Note: the PDK is modified. The flow below ran on IHP SG13G2 with a modified .lib file, in which the cells' delays, pin capacitances and power were randomly rescaled. The results are therefore not those of the original IHP SG13G2. The other PDK files (.lef, .gds, wire RC) are unchanged.

File: src/rtl/alu_ctrl.sv
// Issue/writeback controller for the 12-bit ALU: 3-cycle IDLE/EXEC/WB sequence, small regfile, flags.
// Optional ALU_CTRL_NOWB_EN adds instr_nowb to suppress the register write (flags still update).
module alu_ctrl #(
   parameter int unsigned NREGS  = 4,
   parameter int unsigned DATA_W = 12,
   localparam int unsigned IdxW  = $clog2(NREGS)
) (
   input  logic              clk,
   input  logic              rst_n,
   input  logic              instr_valid,
   output logic              instr_ready,
   input  logic [2:0]        instr_op,
   input  logic [IdxW-1:0]   instr_rd,
   input  logic [IdxW-1:0]   instr_ra,
   input  logic [IdxW-1:0]   instr_rb,
   input  logic              instr_imm_sel,
   input  logic [DATA_W-1:0] instr_imm,
   input  logic              instr_use_carry,
`ifdef ALU_CTRL_NOWB_EN
   input  logic              instr_nowb,
`endif
   output logic [DATA_W-1:0] alu_a,
   output logic [DATA_W-1:0] alu_b,
   output logic              alu_carry_in,
   output logic [2:0]        alu_func,
   input  logic [DATA_W-1:0] alu_result,
   input  logic              alu_carry,
   input  logic              alu_equ,
   input  logic              alu_overflow,
   output logic [4:0]        flags,
   output logic              done,
   input  logic [IdxW-1:0]   dbg_sel,
   output logic [DATA_W-1:0] dbg_data
);

   typedef enum logic [1:0] {
      StIdle,
      StExec,
      StWb
   } state_e;

   state_e              state_q, state_d;
   logic                accept;
   logic                wb_en;

   logic [2:0]          op_q;
   logic [IdxW-1:0]     rd_q;
   logic [DATA_W-1:0]   a_q;
   logic [DATA_W-1:0]   b_q;
   logic                cin_q;

   logic [DATA_W-1:0]   res_q;
   logic                res_c_q;
   logic                res_e_q;
   logic                res_v_q;

   logic [4:0]          flags_q;
   logic                done_q;
   logic [DATA_W-1:0]   regs_q [NREGS];

`ifdef ALU_CTRL_NOWB_EN
   logic                nowb_q;
   assign wb_en = ~nowb_q;
`else
   assign wb_en = 1'b1;
`endif

   assign instr_ready = (state_q == StIdle);
   assign accept      = instr_valid & instr_ready;
   assign flags       = flags_q;
   assign done        = done_q;
   assign dbg_data    = regs_q[dbg_sel];

   always_comb begin
      state_d = state_q;
      unique case (state_q)
         StIdle:  if (accept) state_d = StExec;
         StExec:  state_d = StWb;
         StWb:    state_d = StIdle;
         default: state_d = StIdle;
      endcase
   end

   // ALU inputs are only meaningful during EXEC; keep them quiet otherwise.
   always_comb begin
      alu_a        = '0;
      alu_b        = '0;
      alu_carry_in = 1'b0;
      alu_func     = '0;
      if (state_q == StExec) begin
         alu_a        = a_q;
         alu_b        = b_q;
         alu_carry_in = cin_q;
         alu_func     = op_q;
      end
   end

   always_ff @(posedge clk or negedge rst_n) begin
      if (!rst_n) begin
         state_q <= StIdle;
         op_q    <= '0;
         rd_q    <= '0;
         a_q     <= '0;
         b_q     <= '0;
         cin_q   <= 1'b0;
         res_q   <= '0;
         res_c_q <= 1'b0;
         res_e_q <= 1'b0;
         res_v_q <= 1'b0;
         flags_q <= '0;
         done_q  <= 1'b0;
`ifdef ALU_CTRL_NOWB_EN
         nowb_q  <= 1'b0;
`endif
         for (int i = 0; i < NREGS; i++) begin
            regs_q[i] <= '0;
         end
      end else begin
         state_q <= state_d;
         done_q  <= (state_q == StWb);

         if (accept) begin
            op_q  <= instr_op;
            rd_q  <= instr_rd;
            a_q   <= regs_q[instr_ra];
            b_q   <= instr_imm_sel ? instr_imm : regs_q[instr_rb];
            // Carry flag is sampled here, not at EXEC.
            cin_q <= instr_use_carry & flags_q[4];
`ifdef ALU_CTRL_NOWB_EN
            nowb_q <= instr_nowb;
`endif
         end

         if (state_q == StExec) begin
            res_q   <= alu_result;
            res_c_q <= alu_carry;
            res_e_q <= alu_equ;
            res_v_q <= alu_overflow;
         end

         // r0 is never written, so it keeps its reset value of zero.
         if (state_q == StWb) begin
            if ((rd_q != '0) && wb_en) begin
               regs_q[rd_q] <= res_q;
            end
            flags_q <= {res_c_q, (res_q == '0), res_e_q, res_q[DATA_W-1], res_v_q};
         end
      end
   end

endmodule

File: config.mk
export PLATFORM = ihp-sg13g2
export DESIGN_NAME = alu_ctrl
export DESIGN_NICKNAME = d
export VERILOG_FILES = /design/src/rtl/alu_ctrl.sv
export SDC_FILE = /design/constraint.sdc
export NUM_CORES = 1
export LEC_CHECK = 0
export BUFFER_PORTS_ARGS = -buffer_cell sg13g2_buf_2
export CAP_MARGIN = 20
export CORE_MARGIN = 35
export CORE_UTILIZATION = 30
export DETAILED_ROUTE_END_ITERATION = 7
export HOLD_SLACK_MARGIN = 0.05
export LIB_FILES = /design/modified/sg13g2_stdcell_typ_1p20V_25C.lib
export PLACE_DENSITY = 0.48
export SLEW_MARGIN = 15
export SYNTH_ARGS = -nofsm -noshare
export SYNTH_HDL_FRONTEND = slang
export SYNTH_SLANG_ARGS = --single-unit
File: constraint.sdc
create_clock -name clk -period 2.6 [get_ports clk]
set_input_delay 0.78 -clock clk [delete_from_list [all_inputs] [get_ports clk]]
set_output_delay 0.78 -clock clk [all_outputs]
set_load 0.01 [all_outputs]
File: ihp-sg13g2_excerpts/config.mk
# From ihp-sg13g2/config.mk (excerpt)
# The design's config.mk overrides what is set with ?=.
export DONT_USE_CELLS += \
sg13g2_lgcp_1 \
sg13g2_sighold \
sg13g2_slgcp_1 \
sg13g2_dfrbp_2
export MIN_ROUTING_LAYER    ?= Metal2
export MAX_ROUTING_LAYER    ?= Metal5
File: ihp-sg13g2_excerpts/tech.lef
# From ihp-sg13g2/lef/sg13g2_tech.lef (excerpt)
LAYER Metal2
  TYPE ROUTING ;
  DIRECTION VERTICAL ;
  PITCH 0.48 ;
  WIDTH 0.20 ;
END Metal2
LAYER Metal3
  TYPE ROUTING ;
  DIRECTION HORIZONTAL ;
  PITCH 0.42 ;
  WIDTH 0.20 ;
END Metal3
LAYER Metal4
  TYPE ROUTING ;
  DIRECTION VERTICAL ;
  PITCH 0.48 ;
  WIDTH 0.20 ;
END Metal4
LAYER Metal5
  TYPE ROUTING ;
  DIRECTION HORIZONTAL ;
  PITCH 0.42 ;
  WIDTH 0.20 ;
END Metal5
# From ihp-sg13g2/lef/sg13g2_stdcell.lef (excerpt)
SITE CoreSite
  CLASS CORE ;
  SIZE 0.48 BY 3.78 ;
END CoreSite
File: ihp-sg13g2_excerpts/setRC.tcl
# From ihp-sg13g2/setRC.tcl (excerpt)
# kohm/um and pF/um, for estimates until the routed wires are extracted.
set_layer_rc -layer Metal2 -resistance 2.53519E-03 -capacitance 1.69121E-04
set_layer_rc -layer Metal3 -resistance 1.54329E-03 -capacitance 1.82832E-04
set_layer_rc -layer Metal4 -resistance 6.31424E-04 -capacitance 1.66454E-04
set_layer_rc -layer Metal5 -resistance 6.84051E-04 -capacitance 8.57431E-05
set_wire_rc -signal -resistance 2.07259E-03 -capacitance 1.73072E-04
set_wire_rc -clock -resistance 2.48603E-03 -capacitance 1.44812E-04
File: ihp-sg13g2_excerpts/modified/cells.lib
/* Modified .lib (not the original IHP SG13G2 values) */
/* Excerpt of the modified library that the flow read. It holds, for a selection of cell families,
   the type with the most total area after synthesis (run 1). It also covers part of the worst setup
   path after synthesis (run 1). Delay tables are given for some arcs of that path, cut to the rows
   and columns near its slews and loads. Of an arc's conditions, only those that set its delay on
   the path are kept. Further tables are examples, with their first few index points only.
   Everything else is left out. */
/* /design/modified/sg13g2_stdcell_typ_1p20V_25C.lib (modified) */
library (sg13g2_stdcell_typ_1p20V_25C) {
  delay_model : table_lookup;
  capacitive_load_unit (1,pf);
  leakage_power_unit : "1pW";
  time_unit : "1ns";
  voltage_unit : "1V";
  nom_voltage : 1.2;
  power_lut_template (POWER_7x7ds1) {
    variable_1 : input_transition_time;
    variable_2 : total_output_net_capacitance;
  }
  lu_table_template (TIMING_DELAY_7x7ds1) {
    variable_1 : input_net_transition;
    variable_2 : total_output_net_capacitance;
  }
  power_lut_template (passive_POWER_7x1ds1) {
    variable_1 : input_transition_time;
  }
  cell (sg13g2_a22oi_1) {
    area : 10.8486;
    cell_leakage_power : 112.481;
    pin (Y) {
      direction : "output";
      function : "!((A1*A2)+(B1*B2))";
      max_capacitance : 0.3;
      timing () {
        related_pin : "B1";
        timing_sense : negative_unate;
        timing_type : combinational;
        when : "(A1 * !A2)";
        cell_rise (TIMING_DELAY_7x7ds1) {
          index_1 ("0.0186, 0.0966");
          index_2 ("0.001, 0.0234");
          values ( \
            "0.0473201, 0.157107", \
            "0.0727027, 0.186938" \
          );
        }
      }
    }
    pin (A1) {
      direction : "input";
      capacitance : 0.00242082;
    }
    pin (A2) {
      direction : "input";
      capacitance : 0.00241464;
    }
    pin (B1) {
      direction : "input";
      capacitance : 0.00236954;
    }
    pin (B2) {
      direction : "input";
      capacitance : 0.002352;
    }
  }
  cell (sg13g2_and2_1) {
    area : 9.072;
    cell_leakage_power : 77.0616;
    pin (X) {
      direction : "output";
      function : "(A*B)";
      max_capacitance : 0.3;
      timing () {
        related_pin : "A";
        timing_sense : positive_unate;
        timing_type : combinational;
        cell_rise (TIMING_DELAY_7x7ds1) {
          index_1 ("0.0186, 0.0966, 0.174");
          index_2 ("0.001, 0.0234");
          values ( \
            "0.0556899, 0.113469", \
            "0.0827292, 0.141326", \
            "0.100473, 0.159764" \
          );
        }
      }
      internal_power () {
        related_pin : "B";
        rise_power (POWER_7x7ds1) {
          index_1 ("0.0186, 0.0966");
          index_2 ("0.001, 0.0234");
          values ( \
            "0.0103302, 0.0108622", \
            "0.0100043, 0.0104805" \
          );
        }
      }
    }
    pin (A) {
      direction : "input";
      capacitance : 0.00172894;
    }
    pin (B) {
      direction : "input";
      capacitance : 0.00172456;
    }
  }
  cell (sg13g2_buf_2) {
    area : 9.072;
    pin (X) {
      direction : "output";
      function : "A";
      max_capacitance : 0.6;
      timing () {
        related_pin : "A";
        timing_sense : positive_unate;
        timing_type : combinational;
        cell_rise (TIMING_DELAY_7x7ds1) {
          index_1 ("0.0186, 0.0966, 0.174");
          index_2 ("0.0468, 0.078");
          values ( \
            "0.155228, 0.209059", \
            "0.202609, 0.256381", \
            "0.234228, 0.288082" \
          );
        }
      }
    }
    pin (A) {
      direction : "input";
      capacitance : 0.00269784;
    }
  }
  cell (sg13g2_buf_8) {
    area : 23.5872;
    cell_leakage_power : 346.345;
    pin (X) {
      direction : "output";
      function : "A";
      max_capacitance : 2.4;
    }
    pin (A) {
      direction : "input";
      capacitance : 0.00882275;
    }
  }
  cell (sg13g2_dfrbpq_1) {
    area : 48.9888;
    cell_leakage_power : 423.728;
    pin (Q) {
      direction : "output";
      function : "IQ";
      max_capacitance : 0.3;
      timing () {
        related_pin : "CLK";
        timing_sense : non_unate;
        timing_type : rising_edge;
        cell_rise (TIMING_DELAY_7x7ds1) {
          index_1 ("0.0186, 0.0966, 0.174");
          index_2 ("0.001, 0.0234, 0.039");
          values ( \
            "0.17038, 0.241496, 0.28871", \
            "0.211332, 0.283075, 0.330416", \
            "0.239312, 0.310923, 0.358251" \
          );
        }
      }
    }
    pin (CLK) {
      direction : "input";
      capacitance : 0.0026312;
      internal_power () {
        rise_power (passive_POWER_7x1ds1) {
          index_1 ("0.0186, 0.0966, 0.174");
          values ( \
            "0.0111573, 0.0107671, 0.0107938" \
          );
        }
      }
    }
    pin (D) {
      direction : "input";
      capacitance : 0.00134864;
    }
    pin (RESET_B) {
      direction : "input";
      capacitance : 0.00483233;
    }
    ff (IQ,IQN) {
      clear : "RESET_B'";
      clocked_on : "CLK";
      next_state : "D";
    }
  }
  cell (sg13g2_inv_1) {
    area : 5.4432;
    cell_leakage_power : 32.1316;
    pin (Y) {
      direction : "output";
      function : "!(A)";
      max_capacitance : 0.3;
      timing () {
        related_pin : "A";
        timing_sense : negative_unate;
        timing_type : combinational;
        cell_fall (TIMING_DELAY_7x7ds1) {
          index_1 ("0.0186, 0.0966, 0.174");
          index_2 ("0.001, 0.0234");
          values ( \
            "0.0204803, 0.0743126", \
            "0.0408747, 0.121385", \
            "0.051919, 0.156452" \
          );
        }
      }
    }
    pin (A) {
      direction : "input";
      capacitance : 0.00232263;
    }
  }
  cell (sg13g2_mux2_1) {
    area : 18.144;
    cell_leakage_power : 128.096;
    pin (X) {
      direction : "output";
      function : "(!S*A0)+(S*A1)";
      max_capacitance : 0.3;
      timing () {
        related_pin : "S";
        timing_sense : negative_unate;
        timing_type : combinational;
        when : "(A0 * !A1)";
        cell_fall (TIMING_DELAY_7x7ds1) {
          index_1 ("0.0186, 0.0966, 0.174");
          index_2 ("0.001, 0.0234, 0.039");
          values ( \
            "0.119202, 0.176028, 0.207097", \
            "0.147913, 0.204677, 0.235852", \
            "0.166209, 0.222872, 0.254174" \
          );
        }
      }
      internal_power () {
        related_pin : "S";
        rise_power (POWER_7x7ds1) {
          index_1 ("0.0186, 0.0966");
          index_2 ("0.001, 0.0234, 0.039");
          values ( \
            "0.0102568, 0.0106868, 0.0107179", \
            "0.0101535, 0.0105618, 0.0106278" \
          );
        }
      }
    }
    pin (A0) {
      direction : "input";
      capacitance : 0.00255811;
    }
    pin (A1) {
      direction : "input";
      capacitance : 0.00265384;
    }
    pin (S) {
      direction : "input";
      capacitance : 0.00464629;
    }
  }
  cell (sg13g2_nand2b_1) {
    area : 9.072;
    cell_leakage_power : 77.1708;
    pin (Y) {
      direction : "output";
      function : "!(!A_N*B)";
      max_capacitance : 0.3;
      timing () {
        related_pin : "A_N";
        timing_sense : positive_unate;
        timing_type : combinational;
        cell_rise (TIMING_DELAY_7x7ds1) {
          index_1 ("0.0186, 0.0966");
          index_2 ("0.001, 0.0234, 0.039");
          values ( \
            "0.0421928, 0.095226, 0.130478", \
            "0.0692073, 0.122703, 0.158106" \
          );
        }
      }
    }
    pin (A_N) {
      direction : "input";
      capacitance : 0.00221976;
    }
    pin (B) {
      direction : "input";
      capacitance : 0.00299512;
    }
  }
  cell (sg13g2_nor2b_1) {
    area : 9.072;
    cell_leakage_power : 66.4316;
    pin (Y) {
      direction : "output";
      function : "!(A+!B_N)";
      max_capacitance : 0.3;
      timing () {
        related_pin : "A";
        timing_sense : negative_unate;
        timing_type : combinational;
        cell_rise (TIMING_DELAY_7x7ds1) {
          index_1 ("0.0186, 0.0966, 0.174");
          index_2 ("0.001, 0.0234, 0.039");
          values ( \
            "0.0275512, 0.131109, 0.20144", \
            "0.0454382, 0.158621, 0.229042", \
            "0.0550807, 0.184706, 0.256237" \
          );
        }
      }
    }
    pin (A) {
      direction : "input";
      capacitance : 0.00239725;
    }
    pin (B_N) {
      direction : "input";
      capacitance : 0.00185806;
    }
  }
  cell (sg13g2_o21ai_1) {
    area : 9.072;
    cell_leakage_power : 87.3816;
    pin (Y) {
      direction : "output";
      function : "!((A1+A2)*B1)";
      max_capacitance : 0.3;
      timing () {
        related_pin : "A1";
        timing_sense : negative_unate;
        timing_type : combinational;
        cell_rise (TIMING_DELAY_7x7ds1) {
          index_1 ("0.0186, 0.0966");
          index_2 ("0.001, 0.0234");
          values ( \
            "0.0835519, 0.279534", \
            "0.119185, 0.32004" \
          );
        }
      }
    }
    pin (A1) {
      direction : "input";
      capacitance : 0.00286582;
    }
    pin (A2) {
      direction : "input";
      capacitance : 0.00283951;
    }
    pin (B1) {
      direction : "input";
      capacitance : 0.00272819;
    }
  }
  cell (sg13g2_or2_1) {
    area : 9.072;
    cell_leakage_power : 66.6391;
    pin (X) {
      direction : "output";
      function : "(A+B)";
      max_capacitance : 0.3;
      timing () {
        related_pin : "A";
        timing_sense : positive_unate;
        timing_type : combinational;
        cell_rise (TIMING_DELAY_7x7ds1) {
          index_1 ("0.0186, 0.0966");
          index_2 ("0.001, 0.0234");
          values ( \
            "0.0563667, 0.122341", \
            "0.0935304, 0.160028" \
          );
        }
      }
    }
    pin (A) {
      direction : "input";
      capacitance : 0.00214781;
    }
    pin (B) {
      direction : "input";
      capacitance : 0.00199849;
    }
  }
}
The following results are with the modified .lib, not the original.
# After elaboration in Yosys (flattened, before gate mapping)
# Index checks and enable logic that the tools add are counted.
[totals] ff_bits=101 memories=0 latch_bits=0 rom_bits=0 ram_bits=0
[op_classes] div=0 n_shift=0 n_mul=0 mux=19 addsub=0 n_reduce_logical=5 n_eq_ne=3 order_cmp=5 bitwise=6
[ops] cell="$mux W12" count=10
[ops] cell="$bmux W12 S2" count=3
[ops] cell="$bwmux W48" count=1
[ops] cell="$demux W12 S2" count=1
[ops] cell="$ge A3 B3 Y1 const B" count=4
[ops] cell="$logic_not A12 Y1" count=1
[ops] cell="$not A2 Y3" count=4
[ops] cell="$pmux W2 S2" count=1
[ops] cell="$lt A3 B1 Y1 const B" count=1
[ops] cell="$mux W3" count=1
[ops] cell="$and A1 B1 Y1" count=2
[ops] cell="$eq A2 B1 Y1 const B" count=1
[ops] cell="$eq A2 B2 Y1 const B" count=1
[ops] cell="$logic_not A2 Y1" count=1
[ops] cell="$mux W2" count=1
[ops] cell="$ne A2 B1 Y1 const B" count=1
[ops] cell="$reduce_and A2 Y1" count=1
[ops] cell="$reduce_bool A2 Y1" count=1
[ops] cell="$logic_and A1 B1 Y1" count=1
[ops] cell="$mux W1" count=1

# Longest topological paths before layout
# Gate-level depths: netlist (run 1).
[logic_depth] depth_word=6 mapped_depth=6 mapped_depth_nobuf=4

# Worst setup path before layout (run 1)
# No wires, ideal clock.
[synth_timing] kind="input to output" start="input dbg_sel[1]" end="output dbg_data[10]" cell_stages=4 setup_slack_ns=0.624 arrival_time_ns=1.196 cell_sequence="buf_2 -> mux2_1 -> a22oi_1 -> inv_1"
[synth_between] elab_chain_cells=4
[synth_lines] element="start: declaration" line_no="32" text="input logic [IdxW-1:0] dbg_sel,"
[synth_lines] element="$not A2 Y3 (not written as such)" line_no="72" text="assign dbg_data = regs_q[dbg_sel];"
[synth_lines] element="$bmux W12 S2" line_no="72"
[synth_lines] element="$mux W12 (not written as such) (2 in a row)" line_no="72"
[synth_lines] element="end: declaration" line_no="33" text="output logic [DATA_W-1:0] dbg_data"
# Every way passes these cells. The select of a mux whose other input is x is not followed.

# Worst setup path in the final report (run 1)
[layout_timing] start="input dbg_sel[1]" end="output dbg_data[7]"
# Same word-level chain as after synthesis.

# Cells and area after synthesis (run 1), for the excerpt's cell types
[synth_cell_usage] lib_cell="dfrbpq_1" count=89 total_area_um2=4360.0
[synth_cell_usage] lib_cell="mux2_1" count=93 total_area_um2=1687.4
[synth_cell_usage] lib_cell="and2_1" count=29 total_area_um2=263.1
[synth_cell_usage] lib_cell="a22oi_1" count=24 total_area_um2=260.4
[synth_cell_usage] lib_cell="o21ai_1" count=25 total_area_um2=226.8
[synth_cell_usage] lib_cell="buf_8" count=8 total_area_um2=188.7
[synth_cell_usage] lib_cell="nand2b_1" count=12 total_area_um2=108.9
[synth_cell_usage] lib_cell="buf_2" count=10 total_area_um2=90.7
[synth_cell_usage] lib_cell="inv_1" count=14 total_area_um2=76.2
[synth_cell_usage] lib_cell="nor2b_1" count=4 total_area_um2=36.3
[synth_cell_usage] lib_cell="or2_1" count=1 total_area_um2=9.1
[synth_cell_usage] lib_cell="other types (15)" count=79 total_area_um2=948.9
[synth_cell_usage] lib_cell="total" count=388 total_area_um2=8256.4

# Worst setup path after synthesis (run 1), arc by arc
# No wires, ideal clock.
[synth_path_start] kind="input to output" port_arrival_ns=0.7800
[synth_path_arcs] lib_cell="buf_2" pins="A to X" edge_in_out="rise to rise" in_slew_ns=0.0000 load_pF=0.0469 arc_delay_ns=0.1441
[synth_path_arcs] lib_cell="mux2_1" pins="S to X" edge_in_out="rise to fall" in_slew_ns=0.1282 load_pF=0.0023 arc_delay_ns=0.1586
[synth_path_arcs] lib_cell="a22oi_1" pins="B1 to Y" edge_in_out="fall to rise" in_slew_ns=0.0290 load_pF=0.0024 arc_delay_ns=0.0574
[synth_path_arcs] lib_cell="inv_1" pins="A to Y" edge_in_out="rise to fall" in_slew_ns=0.0538 load_pF=0.0100 arc_delay_ns=0.0562
[synth_capture] arrival_time_ns=1.1962 required_time_ns=1.8200 setup_slack_ns=0.6238

The following results are with the modified .lib, not the original.
==> out/results.tsv, run 1 <==
stage	metric	value	unit
yosys	yosysUniqueCellTypes	26	
sta	drv_slew	0	
power_and_ir_drop	internal-power	4.11	mW
die	die-area	55700	µm²
setup_path	worst_setup_path_start_kind	primary input	
power_and_ir_drop	max-vdd-ir-drop	0.00437	V
setup_path	r2r-end	res_q[3]	
sta	tightest_slew	0.299	ns
cells_and_area	num_antenna_cells	0	
yosys	synth_compound_area_share	10.6	%
job	drv_cap	0	
sta	drv_fanout	1	
yosys	synth_comb_area_leader	multiplexers	
setup_path	crit_path_end_kind	primary output	
cts	clkSlewWorstSetupHoldPaths	0.04	ns
sta	skew	0.00499	ns
yosys	synth_common_cells	93 x mux2_1, 89 x dfrbpq_1, 29 x and2_1	
grt	grtUsageTotal	4.64	%
route	drtPass1Iterations	4	
yosys	synth.cell_area	8260	µm²
setup_path	worstRegToRegCells	6	
setup_path	arrival	1.52	ns
setup_path	critPathKind	primary input to primary output	
yosys	syn_area_per_cell	21.3	µm²
yosys	syn_inst	388	
power_and_ir_drop	p_sw_share	21.0	%
power_and_ir_drop	pwr-share-seq	55.8	%
cts	cts_tree	done	
route	initialDrtViolationCount	141	
cts	cts_buffer_depth	2	
die	taps	0	
power_and_ir_drop	p_sw	1.09	mW
cts	root_buffer	buf_8	
sta	post-route-period-util	88.3	%
min_path	holdCritStartpoint	a_q[6]	
cells_and_area	drive_above_1_share	24.8	%
placed_design	io_buffers	89	
cts	cts_setup_buffers	0	
die	die_width	236	µm
setup_path	worstPathRequired	1.82	ns
sta	whs	0.281	ns
cts	cts_buffers	17	
setup_path	crit_fanout	7	
power_and_ir_drop	p_leak	835	nW
yosys	ys_ff_latch	89	
route	wl	19.3	mm
cells_and_area	finalCoreUtilization	36.2	%
setup_path	critPathMaxStageDelay	0.21	ns
route	viasPerCell	6.34	
power_and_ir_drop	p_clk_share	25.6	%
placed_design	gp_congestion	0.518	
route	avgRoutedWirePerCell	37.3	µm
sta	final-setup-viol-count	0	
yosys	synth-warning-count	1	
setup_path	cp_num_buf_inv	4	
sta	hold_viol	0	
placed_design	dp_slack	0.293	ns
placed_design	dp_cells	493	
yosys	synth.area.mux_share	21.4	%
yosys	yosysMostFrequentCell	mux2_1	
yosys	synthXorXnorAreaFrac	0	%
route	drc_errors	0	
yosys	ys_seq_area_share	52.8	%
yosys	yosys_most_used_dff	dfrbpq_1	
cts	htreeDepth	4	
die	ios	90	
die	initial_core_util	30.7	%
die	core-area	26900	µm²
cts	clk_latency	0.38	ns
grt	antenna_found_initial	0	
min_path	min_to	a_q[6]	
cells_and_area	fin_cells	517	
route	ant_nets	0	
grt	grt_pass1_vias	3502	
setup_path	r2r-start	state_q[0]	
route	vias	3278	
setup_path	crit_path_frequent_cell	buf_2	
min_path	holdPathStages	2	
sta	fin_ws	0.304	ns
cts	hold_buffers	0	
cells_and_area	num-nets-final	555	
setup_path	slowest_stage	buf_4	
grt	grt_start_max_net_pins	17	
sta	finalWorstPathRequiredPeriod	2.30	ns
placed_design	dp_hpwl	15.7	mm
die	die_y	236	µm
yosys	synth_top_cell_by_area	dfrbpq_1	
run_status	outcome	finished with violations	
yosys	synth_area_leaders	dfrbpq_1 53%, mux2_1 20%, and2_1 3.2%, a22oi_1 3.2%, o21ai_1 2.7%	
cells_and_area	synthToLayoutAreaGrowth	17.9	%
grt	overflow	0	
min_path	hp-class	flip-flop to flip-flop	
yosys	synth_top_area_share	52.8	%
power_and_ir_drop	p_per_area	534	nW/µm²
run_status	violations	max-fanout violations	
yosys	synthSimpleGateAreaFrac	7.76	%
grt	grt_first_pass_wirelength	27.7	mm
sta	rsz0062_at_grt	no	
cts	postCtsResizedCells	0	
cts	clock-sinks	89	
setup_path	rrSetupSlack	0.93	ns
power_and_ir_drop	power_frac_comb	18.7	%
yosys	syn_nets	431	
sta	max_freq	436	MHz
die	core.rowCount	43	
setup_path	cp_cell_sequence	buf_2 -> nor2b_1 -> buf_4 -> a22oi_1 -> inv_1 -> buf_2	
setup_path	path_delay_family	buffers and inverters	
sta	max_slew_margin	88.1	%
sta	setup_tns	0	ns
metrics by stage:
stage | power [mW] | area, µm²
2_1_floorplan | 3.53 | 8260
3_3_place_gp | 3.91 | 8920
3_5_place_dp | 3.92 | 8920
4_1_cts | 5.26 | 9740
5_1_grt | 5.45 | 9740
6_report | 5.20 | 9740
power by group through the flow:
stage / clock network [mW] / registers (mW) / logic (mW)
2_1_floorplan: 0 / 2.79 / 0.742
6_report: 1.33 / 2.90 / 0.970
3_5_place_dp: 0 / 2.93 / 0.985
3_3_place_gp: 0 / 2.93 / 0.976
4_1_cts: 1.35 / 2.91 / 0.990
5_1_grt: 1.40 / 2.97 / 1.07
placed cells by master (no fill, tap or decap), types with 3 or more instances in the layout:
cell type / instances
buf_2: 98
mux2_1: 93
dfrbpq_1: 89
buf_1: 46
and2_1: 29
o21ai_1: 25
a22oi_1: 24
a21oi_1: 24
buf_16: 16
inv_1: 14
a221oi_1: 12
nand2b_1: 12
nand3_1: 12
nor2b_1: 4
mux2_2: 4
nor4_1: 3
how the worst max path moves through the flow:
stage	end	slack, ns	cells past startpoint	start
detailed placement	dbg_data[7]	0.29	6	dbg_sel[1]
global placement	dbg_data[7]	0.32	6	dbg_sel[1]
global route	dbg_data[7]	0.23	6	dbg_sel[1]
finish	dbg_data[7]	0.30	6	dbg_sel[1]
floorplan	dbg_data[10]	0.62	4	dbg_sel[1]
CTS	dbg_data[7]	0.29	6	dbg_sel[1]
state kept, by name, indices dropped and copies added, names as in the netlist:
register / flops
res_e_q: 1
regs_q: 36
res_v_q: 1
flags: 5
cin_q: 1
res_c_q: 1
a_q: 12
state_q: 2
op_q: 3
res_q: 12
done: 1
b_q: 12
rd_q: 2
layer usage:
layer | routed length (µm) | part of all wire (%) | GRT usage, %
Metal3 | 8800 | 46 | 7.62
Metal2 | 10300 | 54 | 11.3
Metal5 | 0 | 0 | 0
Metal4 | 162 | 0.84 | 0
cell families after synthesis:
family | Yosys count
multiplexers | 97
flip-flops | 89
AO/OA/AOI/OAI | 85
buffers and inverters | 50
AND/OR/NAND/NOR | 67
worst min-delay path: stages (launching register included):
cell,delay [ns]
dfrbpq_1,0.19
a21oi_1,0.04
a21oi_1,0.02
cell type report:
class,count,area (µm²)
clock buffers,24,813
fillers,1717,17200
inverters,17,102
multi-input cells,249,3290
flip-flops and latches,89,4360
repair buffers,138,1170
Power figures use the tool's default switching activity.
==> run 2: changes to the inputs <==
Settings changed: CORE_ASPECT_RATIO set to 1.2, CORE_UTILIZATION 30 to 60, PLACE_DENSITY 0.48 to 0.87, REMOVE_ABC_BUFFERS set to 1.
The following results are with the modified .lib, not the original.
==> out/results.tsv, run 2 (synthesized netlist as in run 1, its figures left out) <==
stage	metric	value	unit
run_status	outcome	finished with violations	
run_status	violations	max-fanout violations	
die	core-area	13400	µm²
die	die-area	35200	µm²
cts	cts_setup_buffers	0	
cells_and_area	top_register	regs_q	
placed_design	dp_hpwl	13.8	mm
power_and_ir_drop	power	4.68	mW
setup_path	slowest_stage	buf_1	
setup_path	crit_path_end_kind	primary output	
cells_and_area	multi_input_area	3290	µm²
setup_path	critPathMaxStageDelay	0.30	ns
sta	skew	0.00558	ns
cells_and_area	drive_above_1_share	24.4	%
sta	tightest_slew	0.316	ns
sta	fin_ws	0.127	ns
power_and_ir_drop	p_leak	227	nW
cells_and_area	layout_commonest_cell	buf_2	
sta	drv_fanout	1	
sta	hold_viol	0	
setup_path	arrival	1.69	ns
cts	postCtsResizedCells	0	
sta	final-setup-viol-count	0	
sta	max_freq	404	MHz
route	drtPass1Iterations	4	
min_path	hp-class	flip-flop to flip-flop	
route	ant_nets	0	
cts	cts_tree	done	
grt	grt_pass1_vias	3527	
grt	grt_first_pass_wirelength	25.6	mm
grt	antenna_found_initial	0	
route	viasPerCell	6.66	
setup_path	endpoint	dbg_data[10]	
cells_and_area	fin_cells	516	
cts	htreeDepth	4	
die	core.rowCount	33	
cells_and_area	fill_cells	593	
cts	clock-sinks	89	
cells_and_area	num-nets-final	554	
die	taps	0	
power_and_ir_drop	p_per_area	500	nW/µm²
route	initialDrtViolationCount	215	
cells_and_area	finalCoreUtilization	70.1	%
min_path	holdPathStages	2	
setup_path	worst_setup_path_start_kind	primary input	
die	ios	90	
placed_design	io_buffers	89	
sta	post-route-period-util	95.1	%
cts	clkSlewWorstSetupHoldPaths	0.05	ns
cells_and_area	largest_register_ff_count	36	
sta	max_slew_margin	87.4	%
sta	drv_slew	0	
die	initial_core_util	61.8	%
grt	grtUsageTotal	6.56	%
cts	root_buffer	buf_4	
route	drc_errors	0	
die	die_y	199	µm
setup_path	r2r-end	res_q[9]	
die	die_width	177	µm
cells_and_area	num_antenna_cells	0	
setup_path	rrSetupSlack	1.01	ns
sta	finalWorstPathRequiredPeriod	2.47	ns
grt	overflow	0	
route	avgRoutedWirePerCell	33.4	µm
grt	grt_start_max_net_pins	17	
setup_path	cp_cell_sequence	buf_2 -> buf_1 -> mux2_1 -> a22oi_1 -> inv_1 -> buf_2	
setup_path	critPathKind	primary input to primary output	
setup_path	worstPathRequired	1.82	ns
placed_design	dp_slack	0.190	ns
route	vias	3436	
setup_path	worstRegToRegCells	5	
setup_path	r2r-start	state_q[0]	
cts	hold_buffers	0	
cts	cts_buffers	17	
placed_design	dp_cells	492	
cells_and_area	synthToLayoutAreaGrowth	13.4	%
cells_and_area	seq_area	4360	µm²
sta	rsz0062_at_grt	no	
job	drv_cap	0	
route	wl	17.2	mm
setup_path	crit_start	dbg_sel[1]	
setup_path	crit_fanout	8	
cts	clk_latency	0.43	ns
cts	cts_buffer_depth	2	
cells_and_area	final_cell_mix	97 x buf_2, 93 x mux2_1, 89 x dfrbpq_1	
placed_design	gp_congestion	0.515	
setup_path	crit_path_frequent_cell	buf_2	
sta	setup_tns	0	ns
power_and_ir_drop	max-vdd-ir-drop	0.00552	V
[run 2: cell count changes in the layout (fill, tap and decap cells not counted), sizes merged]
cell  previous run  this run
buf            162       161
[run 2: how the worst min path moves through the flow]
stage | slack [ns] | endpoint | from
after floorplan | 0.26 | a_q[0] | a_q[0]
after global routing | 0.30 | a_q[5] | a_q[5]
after global placement | 0.27 | a_q[10] | a_q[10]
after CTS | 0.29 | a_q[5] | a_q[5]
final | 0.28 | a_q[3] | a_q[3]
after detailed placement | 0.27 | a_q[5] | a_q[5]
[run 2: through the flow]
step / hold WS [ns] / area (µm²)
after global placement: 0.268 / 8910
after CTS: 0.286 / 9360
after global routing: 0.296 / 9360
after detailed placement: 0.270 / 8910
final: 0.283 / 9360
after floorplan: 0.256 / 7750
[run 2: power by group]
group | internal [mW] | switching [mW]
clock network | 0.478 | 0.334
registers | 2.59 | 0.303
logic | 0.609 | 0.368
total | 3.68 | 1.00
[run 2: final cells by class]
cell class	instances	area share, %
Sequential cell	89	46.6
Clock buffer	24	4.86
Inverter	17	1.09
Multi-Input combinational cell	249	35.1
Timing Repair Buffer	137	12.4
[run 2: layer usage]
metal,track usage [%],up-vias,wire [µm]
Metal4,0,0,590
Metal2,17.8,1603,9850
Metal3,9.34,105,6770
Metal5,0,-,0
Metal1,-,1728,-
[run 2: worst max-delay path, delay by kind of cell]
family / cells / cell delay, ns
AO/OA/AOI/OAI: 1 / 0.09
buffers and inverters: 4 / 0.62
multiplexers: 1 / 0.20
